--- src/rtl/ahb_master_if.sv ---
// ahb_master_if: command/response port and AHB-lite bus signals of ahb_master.
// master is the initiator's view, slave is the view of whatever drives commands and models the bus.
interface ahb_master_if #(parameter int AWIDTH = 8);
  logic              CMD_VALID_I;
  logic              CMD_READY_O;
  logic              CMD_WRITE_I;
  logic [1:0]        CMD_SIZE_I;
  logic [AWIDTH-1:0] CMD_ADDR_I;
  logic [31:0]       CMD_WDATA_I;
  logic              RSP_VALID_O;
  logic [31:0]       RSP_RDATA_O;
  logic              RSP_ERR_O;
  logic [AWIDTH-1:0] HADDR_O;
  logic [1:0]        HTRANS_O;
  logic              HWRITE_O;
  logic [2:0]        HSIZE_O;
  logic [31:0]       HWDATA_O;
  logic [31:0]       HRDATA_I;
  logic              HREADY_I;
  logic              HRESP_I;
  modport master (
    input  CMD_VALID_I, CMD_WRITE_I, CMD_SIZE_I, CMD_ADDR_I, CMD_WDATA_I, HRDATA_I, HREADY_I, HRESP_I,
    output CMD_READY_O, RSP_VALID_O, RSP_RDATA_O, RSP_ERR_O, HADDR_O, HTRANS_O, HWRITE_O, HSIZE_O, HWDATA_O
  );
  modport slave (
    output CMD_VALID_I, CMD_WRITE_I, CMD_SIZE_I, CMD_ADDR_I, CMD_WDATA_I, HRDATA_I, HREADY_I, HRESP_I,
    input  CMD_READY_O, RSP_VALID_O, RSP_RDATA_O, RSP_ERR_O, HADDR_O, HTRANS_O, HWRITE_O, HSIZE_O, HWDATA_O
  );
endinterface

--- src/rtl/ahb_master.sv ---
// ahb_master: command-driven AHB-lite initiator with address slot A and data slot D.
// Define AHB_MASTER_PIPELINE_EN to overlap address and data phases (one transfer per cycle).
module ahb_master #(parameter int AWIDTH = 8) (
  input logic          HCLK_I,
  input logic          HRESET_N_I,
  ahb_master_if.master bus
);
  logic              a_valid_q, a_valid_d, a_write_q, a_write_d;
  logic [1:0]        a_size_q, a_size_d;
  logic [AWIDTH-1:0] a_addr_q, a_addr_d;
  logic [31:0]       a_wdata_q, a_wdata_d;
  logic              d_valid_q, d_valid_d, d_write_q, d_write_d;
  logic [1:0]        d_size_q, d_size_d, d_lane_q, d_lane_d;
  logic [31:0]       hwdata_q, hwdata_d;
  logic              idle_q, idle_d, err_q, err_d;
  logic              rsp_valid_q, rsp_valid_d, rsp_err_q, rsp_err_d;
  logic [31:0]       rsp_rdata_q, rsp_rdata_d;
  logic              bad, load, move, retire, fire;
  logic [31:0]       steer, rd_shift, rd_data;
`ifdef AHB_MASTER_PIPELINE_EN
  assign bus.CMD_READY_O = HRESET_N_I & !err_q & (!a_valid_q | (bus.HREADY_I & !idle_q));
`else
  assign bus.CMD_READY_O = HRESET_N_I & !err_q & !a_valid_q & !d_valid_q;
`endif
  always_comb begin
    bad = (bus.CMD_SIZE_I == 2'd3) | ((bus.CMD_SIZE_I == 2'd1) & bus.CMD_ADDR_I[0])
        | ((bus.CMD_SIZE_I == 2'd2) & (|bus.CMD_ADDR_I[1:0]));
    load = bus.CMD_VALID_I & bus.CMD_READY_O & !bad;
    move = a_valid_q & !idle_q & bus.HREADY_I;
    retire = d_valid_q & bus.HREADY_I;
    fire = err_q & !a_valid_q & !d_valid_q;
    steer = (bus.CMD_SIZE_I == 2'd0) ? {4{bus.CMD_WDATA_I[7:0]}}
          : (bus.CMD_SIZE_I == 2'd1) ? {2{bus.CMD_WDATA_I[15:0]}} : bus.CMD_WDATA_I;
    a_valid_d = load | (a_valid_q & !move);
    a_write_d = load ? bus.CMD_WRITE_I : a_write_q;
    a_size_d = load ? bus.CMD_SIZE_I : a_size_q;
    a_addr_d = load ? bus.CMD_ADDR_I : a_addr_q;
    a_wdata_d = load ? steer : a_wdata_q;
    d_valid_d = move | (d_valid_q & !retire);
    d_write_d = move ? a_write_q : d_write_q;
    d_size_d = move ? a_size_q : d_size_q;
    d_lane_d = move ? a_addr_q[1:0] : d_lane_q;
    hwdata_d = move ? a_wdata_q : hwdata_q;
    // first ERROR cycle cancels the pending address phase until the error completes
    idle_d = retire ? 1'b0 : idle_q | (d_valid_q & bus.HRESP_I);
    err_d = (bus.CMD_VALID_I & bus.CMD_READY_O & bad) | (err_q & !fire);
    rd_shift = bus.HRDATA_I >> {d_lane_q, 3'b000};
    rd_data = (d_size_q == 2'd0) ? {24'd0, rd_shift[7:0]}
            : (d_size_q == 2'd1) ? {16'd0, rd_shift[15:0]} : rd_shift;
    rsp_valid_d = retire | fire;
    rsp_err_d = retire ? bus.HRESP_I : fire;
    rsp_rdata_d = (retire & !d_write_q & !bus.HRESP_I) ? rd_data : 32'd0;
  end
  always_ff @(posedge HCLK_I) begin
    if (!HRESET_N_I) begin
      a_valid_q <= 1'b0;
      a_write_q <= 1'b0;
      a_size_q <= 2'd0;
      a_addr_q <= '0;
      a_wdata_q <= 32'd0;
      d_valid_q <= 1'b0;
      d_write_q <= 1'b0;
      d_size_q <= 2'd0;
      d_lane_q <= 2'd0;
      hwdata_q <= 32'd0;
      idle_q <= 1'b0;
      err_q <= 1'b0;
      rsp_valid_q <= 1'b0;
      rsp_err_q <= 1'b0;
      rsp_rdata_q <= 32'd0;
    end else begin
      a_valid_q <= a_valid_d;
      a_write_q <= a_write_d;
      a_size_q <= a_size_d;
      a_addr_q <= a_addr_d;
      a_wdata_q <= a_wdata_d;
      d_valid_q <= d_valid_d;
      d_write_q <= d_write_d;
      d_size_q <= d_size_d;
      d_lane_q <= d_lane_d;
      hwdata_q <= hwdata_d;
      idle_q <= idle_d;
      err_q <= err_d;
      rsp_valid_q <= rsp_valid_d;
      rsp_err_q <= rsp_err_d;
      rsp_rdata_q <= rsp_rdata_d;
    end
  end
  assign bus.HADDR_O = a_addr_q;
  assign bus.HTRANS_O = (a_valid_q & !idle_q) ? 2'b10 : 2'b00;
  assign bus.HWRITE_O = a_write_q;
  assign bus.HSIZE_O = {1'b0, a_size_q};
  assign bus.HWDATA_O = hwdata_q;
  assign bus.RSP_VALID_O = rsp_valid_q;
  assign bus.RSP_RDATA_O = rsp_rdata_q;
  assign bus.RSP_ERR_O = rsp_err_q;
endmodule

--- src/flat_wrapper.sv ---
// flat-port wrapper written by rule: the top's interface ports become plain ports
module ahb_master_flat 
#(parameter int AWIDTH = 8)
  (HCLK_I, HRESET_N_I, bus_CMD_VALID_I, bus_CMD_WRITE_I, bus_CMD_SIZE_I, bus_CMD_ADDR_I, bus_CMD_WDATA_I, bus_HRDATA_I, bus_HREADY_I, bus_HRESP_I, bus_CMD_READY_O, bus_RSP_VALID_O, bus_RSP_RDATA_O, bus_RSP_ERR_O, bus_HADDR_O, bus_HTRANS_O, bus_HWRITE_O, bus_HSIZE_O, bus_HWDATA_O);
  ahb_master_if #(.AWIDTH(AWIDTH)) bus_i ();
  input logic HCLK_I;
  input logic HRESET_N_I;
  input wire logic [$bits(bus_i.CMD_VALID_I)-1:0] bus_CMD_VALID_I;
  input wire logic [$bits(bus_i.CMD_WRITE_I)-1:0] bus_CMD_WRITE_I;
  input wire logic [$bits(bus_i.CMD_SIZE_I)-1:0] bus_CMD_SIZE_I;
  input wire logic [$bits(bus_i.CMD_ADDR_I)-1:0] bus_CMD_ADDR_I;
  input wire logic [$bits(bus_i.CMD_WDATA_I)-1:0] bus_CMD_WDATA_I;
  input wire logic [$bits(bus_i.HRDATA_I)-1:0] bus_HRDATA_I;
  input wire logic [$bits(bus_i.HREADY_I)-1:0] bus_HREADY_I;
  input wire logic [$bits(bus_i.HRESP_I)-1:0] bus_HRESP_I;
  output wire logic [$bits(bus_i.CMD_READY_O)-1:0] bus_CMD_READY_O;
  output wire logic [$bits(bus_i.RSP_VALID_O)-1:0] bus_RSP_VALID_O;
  output wire logic [$bits(bus_i.RSP_RDATA_O)-1:0] bus_RSP_RDATA_O;
  output wire logic [$bits(bus_i.RSP_ERR_O)-1:0] bus_RSP_ERR_O;
  output wire logic [$bits(bus_i.HADDR_O)-1:0] bus_HADDR_O;
  output wire logic [$bits(bus_i.HTRANS_O)-1:0] bus_HTRANS_O;
  output wire logic [$bits(bus_i.HWRITE_O)-1:0] bus_HWRITE_O;
  output wire logic [$bits(bus_i.HSIZE_O)-1:0] bus_HSIZE_O;
  output wire logic [$bits(bus_i.HWDATA_O)-1:0] bus_HWDATA_O;
  assign bus_i.CMD_VALID_I = bus_CMD_VALID_I;
  assign bus_i.CMD_WRITE_I = bus_CMD_WRITE_I;
  assign bus_i.CMD_SIZE_I = bus_CMD_SIZE_I;
  assign bus_i.CMD_ADDR_I = bus_CMD_ADDR_I;
  assign bus_i.CMD_WDATA_I = bus_CMD_WDATA_I;
  assign bus_i.HRDATA_I = bus_HRDATA_I;
  assign bus_i.HREADY_I = bus_HREADY_I;
  assign bus_i.HRESP_I = bus_HRESP_I;
  assign bus_CMD_READY_O = bus_i.CMD_READY_O;
  assign bus_RSP_VALID_O = bus_i.RSP_VALID_O;
  assign bus_RSP_RDATA_O = bus_i.RSP_RDATA_O;
  assign bus_RSP_ERR_O = bus_i.RSP_ERR_O;
  assign bus_HADDR_O = bus_i.HADDR_O;
  assign bus_HTRANS_O = bus_i.HTRANS_O;
  assign bus_HWRITE_O = bus_i.HWRITE_O;
  assign bus_HSIZE_O = bus_i.HSIZE_O;
  assign bus_HWDATA_O = bus_i.HWDATA_O;
  ahb_master #(.AWIDTH(AWIDTH)) u_core (.HCLK_I(HCLK_I), .HRESET_N_I(HRESET_N_I), .bus(bus_i));
endmodule
--- config.mk ---
export PLATFORM = ihp-sg13g2
export DESIGN_NAME = ahb_master_flat
export DESIGN_NICKNAME = d
export VERILOG_FILES = /design/src/rtl/ahb_master_if.sv /design/src/rtl/ahb_master.sv /design/src/flat_wrapper.sv
export SDC_FILE = /design/constraint.sdc
export NUM_CORES = 1
export LEC_CHECK = 0
export BUFFER_PORTS_ARGS = -buffer_cell sg13g2_buf_2
export CORE_UTILIZATION = 45
export CTS_CLUSTER_DIAMETER = 80
export DETAILED_ROUTE_END_ITERATION = 10
export GPL_ROUTABILITY_DRIVEN = 0
export PLACE_DENSITY = 0.7
export SLEW_MARGIN = 40
export SYNTH_ARGS = -nofsm -noshare
export SYNTH_HDL_FRONTEND = slang
export SYNTH_SLANG_ARGS = --single-unit
export TNS_END_PERCENT = 100
--- constraint.sdc ---
create_clock -name HCLK_I -period 1.3 [get_ports HCLK_I]
set_input_delay 0.13 -clock HCLK_I [delete_from_list [all_inputs] [get_ports HCLK_I]]
set_output_delay 0.13 -clock HCLK_I [all_outputs]
set_load 0.03 [all_outputs]
* After elaboration in Yosys (flattened, before gate mapping)
Index checks and enable logic that the tools add are counted.
** Operators by class
- Equal/unequal tests :: 4
- Shift operators :: 1
- Mux-type cells :: 5
- Bitwise operators :: 28
- Reduce and logical (&&, ||, !) cells :: 17
** Operators with widths (number)
- $mux 32 :: 2
- $shr 32x5->32 :: 1
- $and 1x1->1 :: 19
- $logic_not 1->1 :: 10
- $mux 8 :: 1
- $or 1x1->1 :: 7
- $eq 2x1->1 const B :: 2
- $eq 2x2->1 const B :: 2
- $logic_not 2->1 :: 2
- $reduce_or 2->1 :: 2
- $reduce_or 4->1 :: 1
- $reduce_or 3->1 :: 1
- $mux 2 :: 1
- $not 1->1 :: 2
- $reduce_and 2->1 :: 1
- $mux 1 :: 1
** Word-level totals
- Register bits after elaboration :: 118
- Input port bits :: 80
- Output and inout bits :: 81
- Logic and storage cells :: 72

* Longest topological paths before layout
Gate-level depths: netlist of the first run.
- Depth after elaboration :: 7
- Mapped depth :: 8
- Mapped depth without buffers :: 4

* Worst setup path after synthesis of the first run
No wires, ideal clock.
- Kind :: register to register
- Start point :: register u_core.d_valid_q
- End point :: register u_core.a_addr_q[0] (netlist: u_core.bus.HADDR_O[0])
- Setup time :: 0.122 ns
- Arrival :: 0.884 ns
- Data required time :: 1.178 ns
- Setup slack :: 0.294 ns
- Cell stages (with the launch flop) :: 7
- Clock period less this slack :: 1.006 ns
- Cells stage by stage :: dfrbpq_1 nor2_2 and4_1 buf_8 and2_2 buf_8 mux2_1
** Between the ends
- Cells in the longest elaborated chain, start to end :: 4
** RTL lines
- start: declaration :: line ahb_master.sv:12 : logic d_valid_q, d_valid_d, d_write_q, d_write_d;
- start signal: assignment :: line ahb_master.sv:77 : d_valid_q <= d_valid_d;
- $logic_not 1->1 :: line ahb_master.sv:23 : assign bus.CMD_READY_O = HRESET_N_I & !err_q & !a_valid_q & !d_valid_q;
- $and 1x1->1 :: line ahb_master.sv:23
- $and 1x1->1 (2 in a row) :: line ahb_master.sv:28 : load = bus.CMD_VALID_I & bus.CMD_READY_O & !bad;
- end signal: assignment :: line ahb_master.sv:75 : a_addr_q <= a_addr_d;
- end: declaration :: line ahb_master.sv:10 : logic [AWIDTH-1:0] a_addr_q, a_addr_d;
Every way passes these cells.
A chain may end at the register's enable or synchronous reset.

* Worst setup path in the final report of the first run
- Start point :: register u_core.d_valid_q
- End point :: register u_core.a_addr_q[2] (netlist: u_core.bus.HADDR_O[2])
The elaborated chain is that of the path after synthesis.

==> results of run 1 <==
[routing by layer]
layer	global-route usage	share of wire
Metal2	0.244	0.56
Metal3	0.139	0.41
Metal4	0.00193	0.029
Metal5	0	0.00017
[Yosys cell counts (all sizes together), types with 2 or more instances]
| master | number |
|---|---|
| a21oi | 50 |
| nor2b | 18 |
| inv | 4 |
| nor3 | 4 |
| nand2 | 88 |
| buf | 53 |
| and2 | 11 |
| dfrbpq | 118 |
| o21ai | 50 |
| nand4 | 3 |
| a22oi | 10 |
| nor2 | 26 |
| mux2 | 49 |
| or2 | 2 |
| nand3 | 78 |
[final cells by class]
type,count,area (µm²),share of cell area
flip-flops and latches,118,5780,0.397
multi-input cells,391,3830,0.263
repair buffers,252,2500,0.172
clock buffers,49,1500,0.103
tie cells,120,871,0.0598
clock inverters,10,54.4,0.00374
inverters,4,21.8,0.00149
[report_power, final]
group	switching (mW)	total (mW)	internal (mW)
logic	0.334	0.618	0.284
clock network	1.42	5.08	3.66
registers	0.0361	5.08	5.04
[sequential cells by signal, summed over array words and instances, names as in the netlist]
name	flops
u_core.a_size_q	2
u_core.a_valid_q	1
u_core.a_wdata_q	32
u_core.bus.HADDR_O	8
u_core.bus.HWDATA_O	32
u_core.bus.HWRITE_O	1
u_core.bus.RSP_ERR_O	1
u_core.bus.RSP_RDATA_O	32
u_core.bus.RSP_VALID_O	1
u_core.d_lane_q	2
u_core.d_size_q	2
u_core.d_valid_q	1
u_core.d_write_q	1
u_core.err_q	1
u_core.idle_q	1
[metrics by stage]
stage                     cells  instance area (µm²)   util
after floorplan             686                11200      -
after global placement      858                12600  0.565
after detailed placement    858                12600  0.565
after CTS                   943                14500  0.655
after global routing        944                14600  0.655
final                       944                14600  0.655
[how the worst min path moves through the flow]
stage,start,to,slack (ns),depth (start not counted)
3_5_place_dp,u_core.a_wdata_q[25],u_core.a_wdata_q[25],0.29,2
6_report,HRESET_N_I,u_core.bus.HADDR_O[1],0.007,3
4_1_cts,bus_HRDATA_I[17],u_core.bus.RSP_RDATA_O[17],0.0002,4
3_3_place_gp,u_core.bus.HADDR_O[2],u_core.bus.HADDR_O[2],0.28,2
2_1_floorplan,bus_HRDATA_I[24],u_core.bus.RSP_RDATA_O[24],0.22,1
5_1_grt,bus_HRDATA_I[16],u_core.bus.RSP_RDATA_O[16],0.008,4
[repair_timing]
action,CTS,global route
endpoints found under the hold margin,40,1
hold buffers,26,1
setup buffers,0,0
[worst max-delay path: stages (launching register included)]
cell      delay [ns]
dfrbpq_1        0.20
nor2_2          0.10
and4_1          0.19
buf_2           0.14
buf_8           0.11
buf_1           0.14
nand3_1         0.14
o21ai_1         0.06
[cells in the final DEF, fill, tap and decap left out]
cell | Yosys | final
buf_2 | 22 | 164
dfrbpq_1 | 118 | 118
tiehi | 1 | 118
nand2_1 | 88 | 88
nand3_1 | 78 | 78
buf_1 | 20 | 52
a21oi_1 | 50 | 50
o21ai_1 | 50 | 50
mux2_1 | 49 | 49
buf_8 | 4 | 40
dlygate4sd3_1 | 0 | 27
nor2_1 | 23 | 23
nor2b_1 | 17 | 17
buf_16 | 4 | 16
inv_1 | 4 | 14
a22oi_1 | 10 | 10
and2_1 | 9 | 9
nor3_1 | 4 | 4
nor2_2 | 3 | 3
nand4_1 | 3 | 3
or2_1 | 2 | 2
and2_2 | 2 | 2
tielo | 1 | 2
buf_4 | 3 | 2
nor2b_2 | 1 | 1
and4_1 | 1 | 1
nand2b_1 | 1 | 1
[cell families (layout without fill, tap and decap cells)]
group | count (synthesis) | in the layout
AND/OR/NAND/NOR | 232 | 232
flip-flops | 118 | 118
other | 2 | 120
AO/OA/AOI/OAI | 110 | 110
multiplexers | 49 | 49
buffers and inverters | 57 | 315
==> results.cfg, run 1 <==
[drt]
detail_route.first_pass.iterations = 4
wl_metal2_mm = 13.5
wl_metal3_mm = 9.76
ant_nets = 0
drcViolationCount = 0
vias = 4969
route.detailed.vias_per_inst = 5.26
drt_iter0_markers = 254
dr_wl_metal4_um = 706
detail_route.wl_per_cell_um = 25.4
wirelength_mm = 24.0

[yosys]
syn_area_um2 = 10300
yosys.area_share.xor_xnor = 0
syn_inst = 568
synthFlopType = dfrbpq_1
synth_area_leaders = dfrbpq_1 56%, mux2_1 8.6%, nand3_1 6.9%
synth_top_area_share = 0.561
synth_compound_area_frac = 0.0985
synth_mux_area_frac = 0.0862
synth-simple-area-share = 0.187
synth_seq_cells = 118
avgSynthCellArea_um2 = 18.2
synth_warnings = 1
synth_comb_area_leader = simple AND/OR/NAND/NOR gates
yosys.area.top_type = dfrbpq_1
synth_cell_types = 26
ys_seq_area_frac = 0.561

[clocking]
clock_latency_ns = 0.37
cts_tree = built
cts-root-buf = buf_8
cts_resized = 0
clock-sinks = 118
numCtsBuffers = 49
htree_levels = 5
clk_pin_slew_worst_paths_ns = 0.02
cts_buffer_depth = 3

[timing]
layout_worst_path_cycle_share = 0.945
period_minus_slack_ns = 1.23
timing.final.ws_setup_ns = 0.0718
hold_viol = 0
clock-skew-final_ns = 0.00499
max-slew-margin-rel = 0.908
drv_slew = 0
setup_violations = 0
whs_ns = 0.00669
drv_fanout = 1
rsz0062_at_grt = no
fmax_ghz = 0.814
worst_pin_slew_ns = 0.231
fin_tns_setup_ns = 0

[place]
io_buffers = 158
post-place-ws_ns = 0.132
dpl.hpwl_mm = 18.8

[setup_path]
crit_type = flip-flop to flip-flop
crit_arrival_ns = 1.46
rr_worst_depth = 7
worst_setup_path_start_kind = flip-flop
rrSetupSlack_ns = 0.07
reg2reg_from = u_core.d_valid_q
end_kind = flip-flop
cp-startpoint = u_core.d_valid_q
worstPathMaxFanout = 8
required_ns = 1.53
crit_path_end = u_core.bus.HADDR_O[2]
rr_endpoint = u_core.bus.HADDR_O[2]

[pwr]
leakagePower_nw = 588
total_power_mw = 10.8
irDropWorstVdd_mv = 13.3
p_per_area_nw_per_um2 = 740

[die]
initial_core_util = 0.464
die_w_um = 186
fp-row-count = 39
n_tap_cell = 0
design.die.area_um2 = 34700
die_y_um = 186
io_pins = 161
core_um2 = 22200

[job]
maxCapViolations = 0

[final_layout]
nNetsFinal = 1016
num_antenna_cells = 0
fillCellCount = 1082
syn_to_final_growth_pct = 41.2
drive_gt1_frac = 0.242

[global_routing]
grt_pass1_wl_mm = 36.5
grtUsageTotal = 0.0934
grt_pass1_vias = 5273
grt_max_degree = 17
antenna_found_initial = 0
grt_overflow = 0

[status]
status = complete, but fails checks
failed_checks = max-fanout violations

[hold_path]
worst_hold_path_type = input pin to flip-flop
No activity file was read; power rests on OpenSTA's default activity.
==> run 2, diff against run 1 <==
--- a/config.mk
+++ b/config.mk
@@ -6,11 +6,11 @@
 export NUM_CORES = 1
 export LEC_CHECK = 0
 export BUFFER_PORTS_ARGS = -buffer_cell sg13g2_buf_2
-export CORE_UTILIZATION = 45
+export CORE_UTILIZATION = 52
 export CTS_CLUSTER_DIAMETER = 80
 export DETAILED_ROUTE_END_ITERATION = 10
 export GPL_ROUTABILITY_DRIVEN = 0
-export PLACE_DENSITY = 0.7
+export PLACE_DENSITY = 0.8
 export SLEW_MARGIN = 40
 export SYNTH_ARGS = -nofsm -noshare
 export SYNTH_HDL_FRONTEND = slang
==> run 2 against run 1 <==
Compared with the run above: the flow still finishes with violations (max-fanout violations); highest routed layer is now Metal4; combinational power hardly changed; count of clock-buffer cells in the layout stayed put; cell area is 0.21% higher; maximum frequency is 2.0% higher; largest power group is now the clock network; clock skew is 0.0030 ns higher; critical endpoint is now bus_HTRANS_O[1]; first-iteration DRC count is 38% higher; hold slack better by 0.032 ns; sequential share of layout area is 0.084 points lower; die area is 11% lower.
==> results.cfg, run 2 (synthesis results as in run 1) <==
[clocking]
htree_levels = 5
clk_pin_slew_worst_paths_ns = 0.02
numCtsBuffers = 49
cts_tree = built
clock_latency_ns = 0.36
postCtsSetupBuffers = 0
clock-sinks = 118
cts-root-buf = buf_8
cts_buffer_depth = 3

[status]
status = complete, but fails checks
failed_checks = max-fanout violations

[drt]
vias = 5287
drcViolationCount = 0
route.detailed.vias_per_inst = 5.54
drt_iter0_markers = 350
wirelength_mm = 24.6
ant_nets = 0
detail_route.first_pass.iterations = 4
detail_route.wl_per_cell_um = 25.8

[die]
io_pins = 161
core_um2 = 19100
n_tap_cell = 0
initial_core_util = 0.541
fp-row-count = 36
design.die.area_um2 = 30900
die_y_um = 176
die_w_um = 176

[timing]
whs_ns = 0.0391
max-slew-margin-rel = 0.910
hold_viol = 0
worst_pin_slew_ns = 0.227
fin_tns_setup_ns = 0
fmax_ghz = 0.830
layout_worst_path_cycle_share = 0.927
rsz0062_at_grt = no
clock-skew-final_ns = 0.00804
drv_fanout = 1
period_minus_slack_ns = 1.20
setup_violations = 0
drv_slew = 0

[place]
placed_area_um2 = 12600
io_buffers = 158
dpl.hpwl_mm = 18.7

[global_routing]
grt_pass1_wl_mm = 37.6
gr-usage-metal4 = 0.00175
grt_pass1_vias = 5272
grt.metal2_usage = 0.299
grt_overflow = 0
grt_max_degree = 17
grt_use_metal3 = 0.146
busiest_layer = Metal2
grtUsageTotal = 0.107
antenna_found_initial = 0

[final_layout]
num_antenna_cells = 0
post-route-util = 0.765
nNetsFinal = 1027
final_area_um2 = 14600
syn_to_final_growth_pct = 41.5
final_cell_mix = 168 x buf_2, 118 x dfrbpq_1, 118 x tiehi
final_common_cell = buf_2
drive_gt1_frac = 0.239

[setup_path]
required_ns = 1.17
end_kind = output port
crit_type = flip-flop to output port
worstPathMaxFanout = 8
crit_arrival_ns = 1.07
worst_setup_path_start_kind = flip-flop

[pwr]
irDropWorstVdd_mv = 8.39
total_power_mw = 10.8
leakagePower_nw = 405
p_per_area_nw_per_um2 = 739

[hold_path]
worst_hold_path_type = input pin to flip-flop

[job]
maxCapViolations = 0
run 2: cell count changes in the layout (fill, tap and decap cells not counted):
cell           delta
buf_2             +4
dlygate4sd3_1     +1
buf_1            +10
buf_8             -4
run 2: final timing paths:
kind | endpoint | from | cells past startpoint | slack, ns
worst max register to register | u_core.a_wdata_q[12] | u_core.d_valid_q | 5 | 0.1
worst min-delay path | u_core.d_write_q | bus_HREADY_I | 3 | 0.04
worst min register to register | u_core.bus.HADDR_O[7] | u_core.bus.HADDR_O[7] | 2 | 0.29
worst max-delay path | bus_HTRANS_O[1] | u_core.a_valid_q | 4 | 0.1
run 2: what timing repair did:
action / in CTS / in global routing
endpoints found under the hold margin: 35 / 0
hold buffers: 28 / 0
resized for setup: 1 / 4
setup endpoints to repair: 1 / 3
run 2: metrics by stage:
step	worst slack, ns	cells
6_report	0.0955	955
5_1_grt	0.0287	955
4_1_cts	0.0234	955
3_5_place_dp	0.0963	868
3_3_place_gp	0.185	868
2_1_floorplan	0.294	686
run 2: layer usage:
metal	wire [µm]	share of wire
Metal5	0	0
Metal4	1330	0.054
Metal3	9540	0.39
Metal2	13700	0.56
run 2: final cells by class:
type | count | area (µm²)
flip-flops and latches | 118 | 5780
clock inverters | 10 | 54.4
inverters | 4 | 21.8
multi-input cells | 391 | 3830
clock buffers | 49 | 1500
tie cells | 120 | 871
repair buffers | 263 | 2530
fillers | 773 | 4480
run 2: where the power goes:
group          switching (mW)  internal, mW  total [mW]
registers              0.0399          5.04        5.08
clock network            1.43          3.66        5.09
logic                   0.341         0.278       0.619
run 2: critical path, cell delays in order (launching register included):
cell      delay, ns
dfrbpq_1       0.20
nor2b_2        0.15
buf_4          0.15
buf_2          0.11
buf_4          0.12
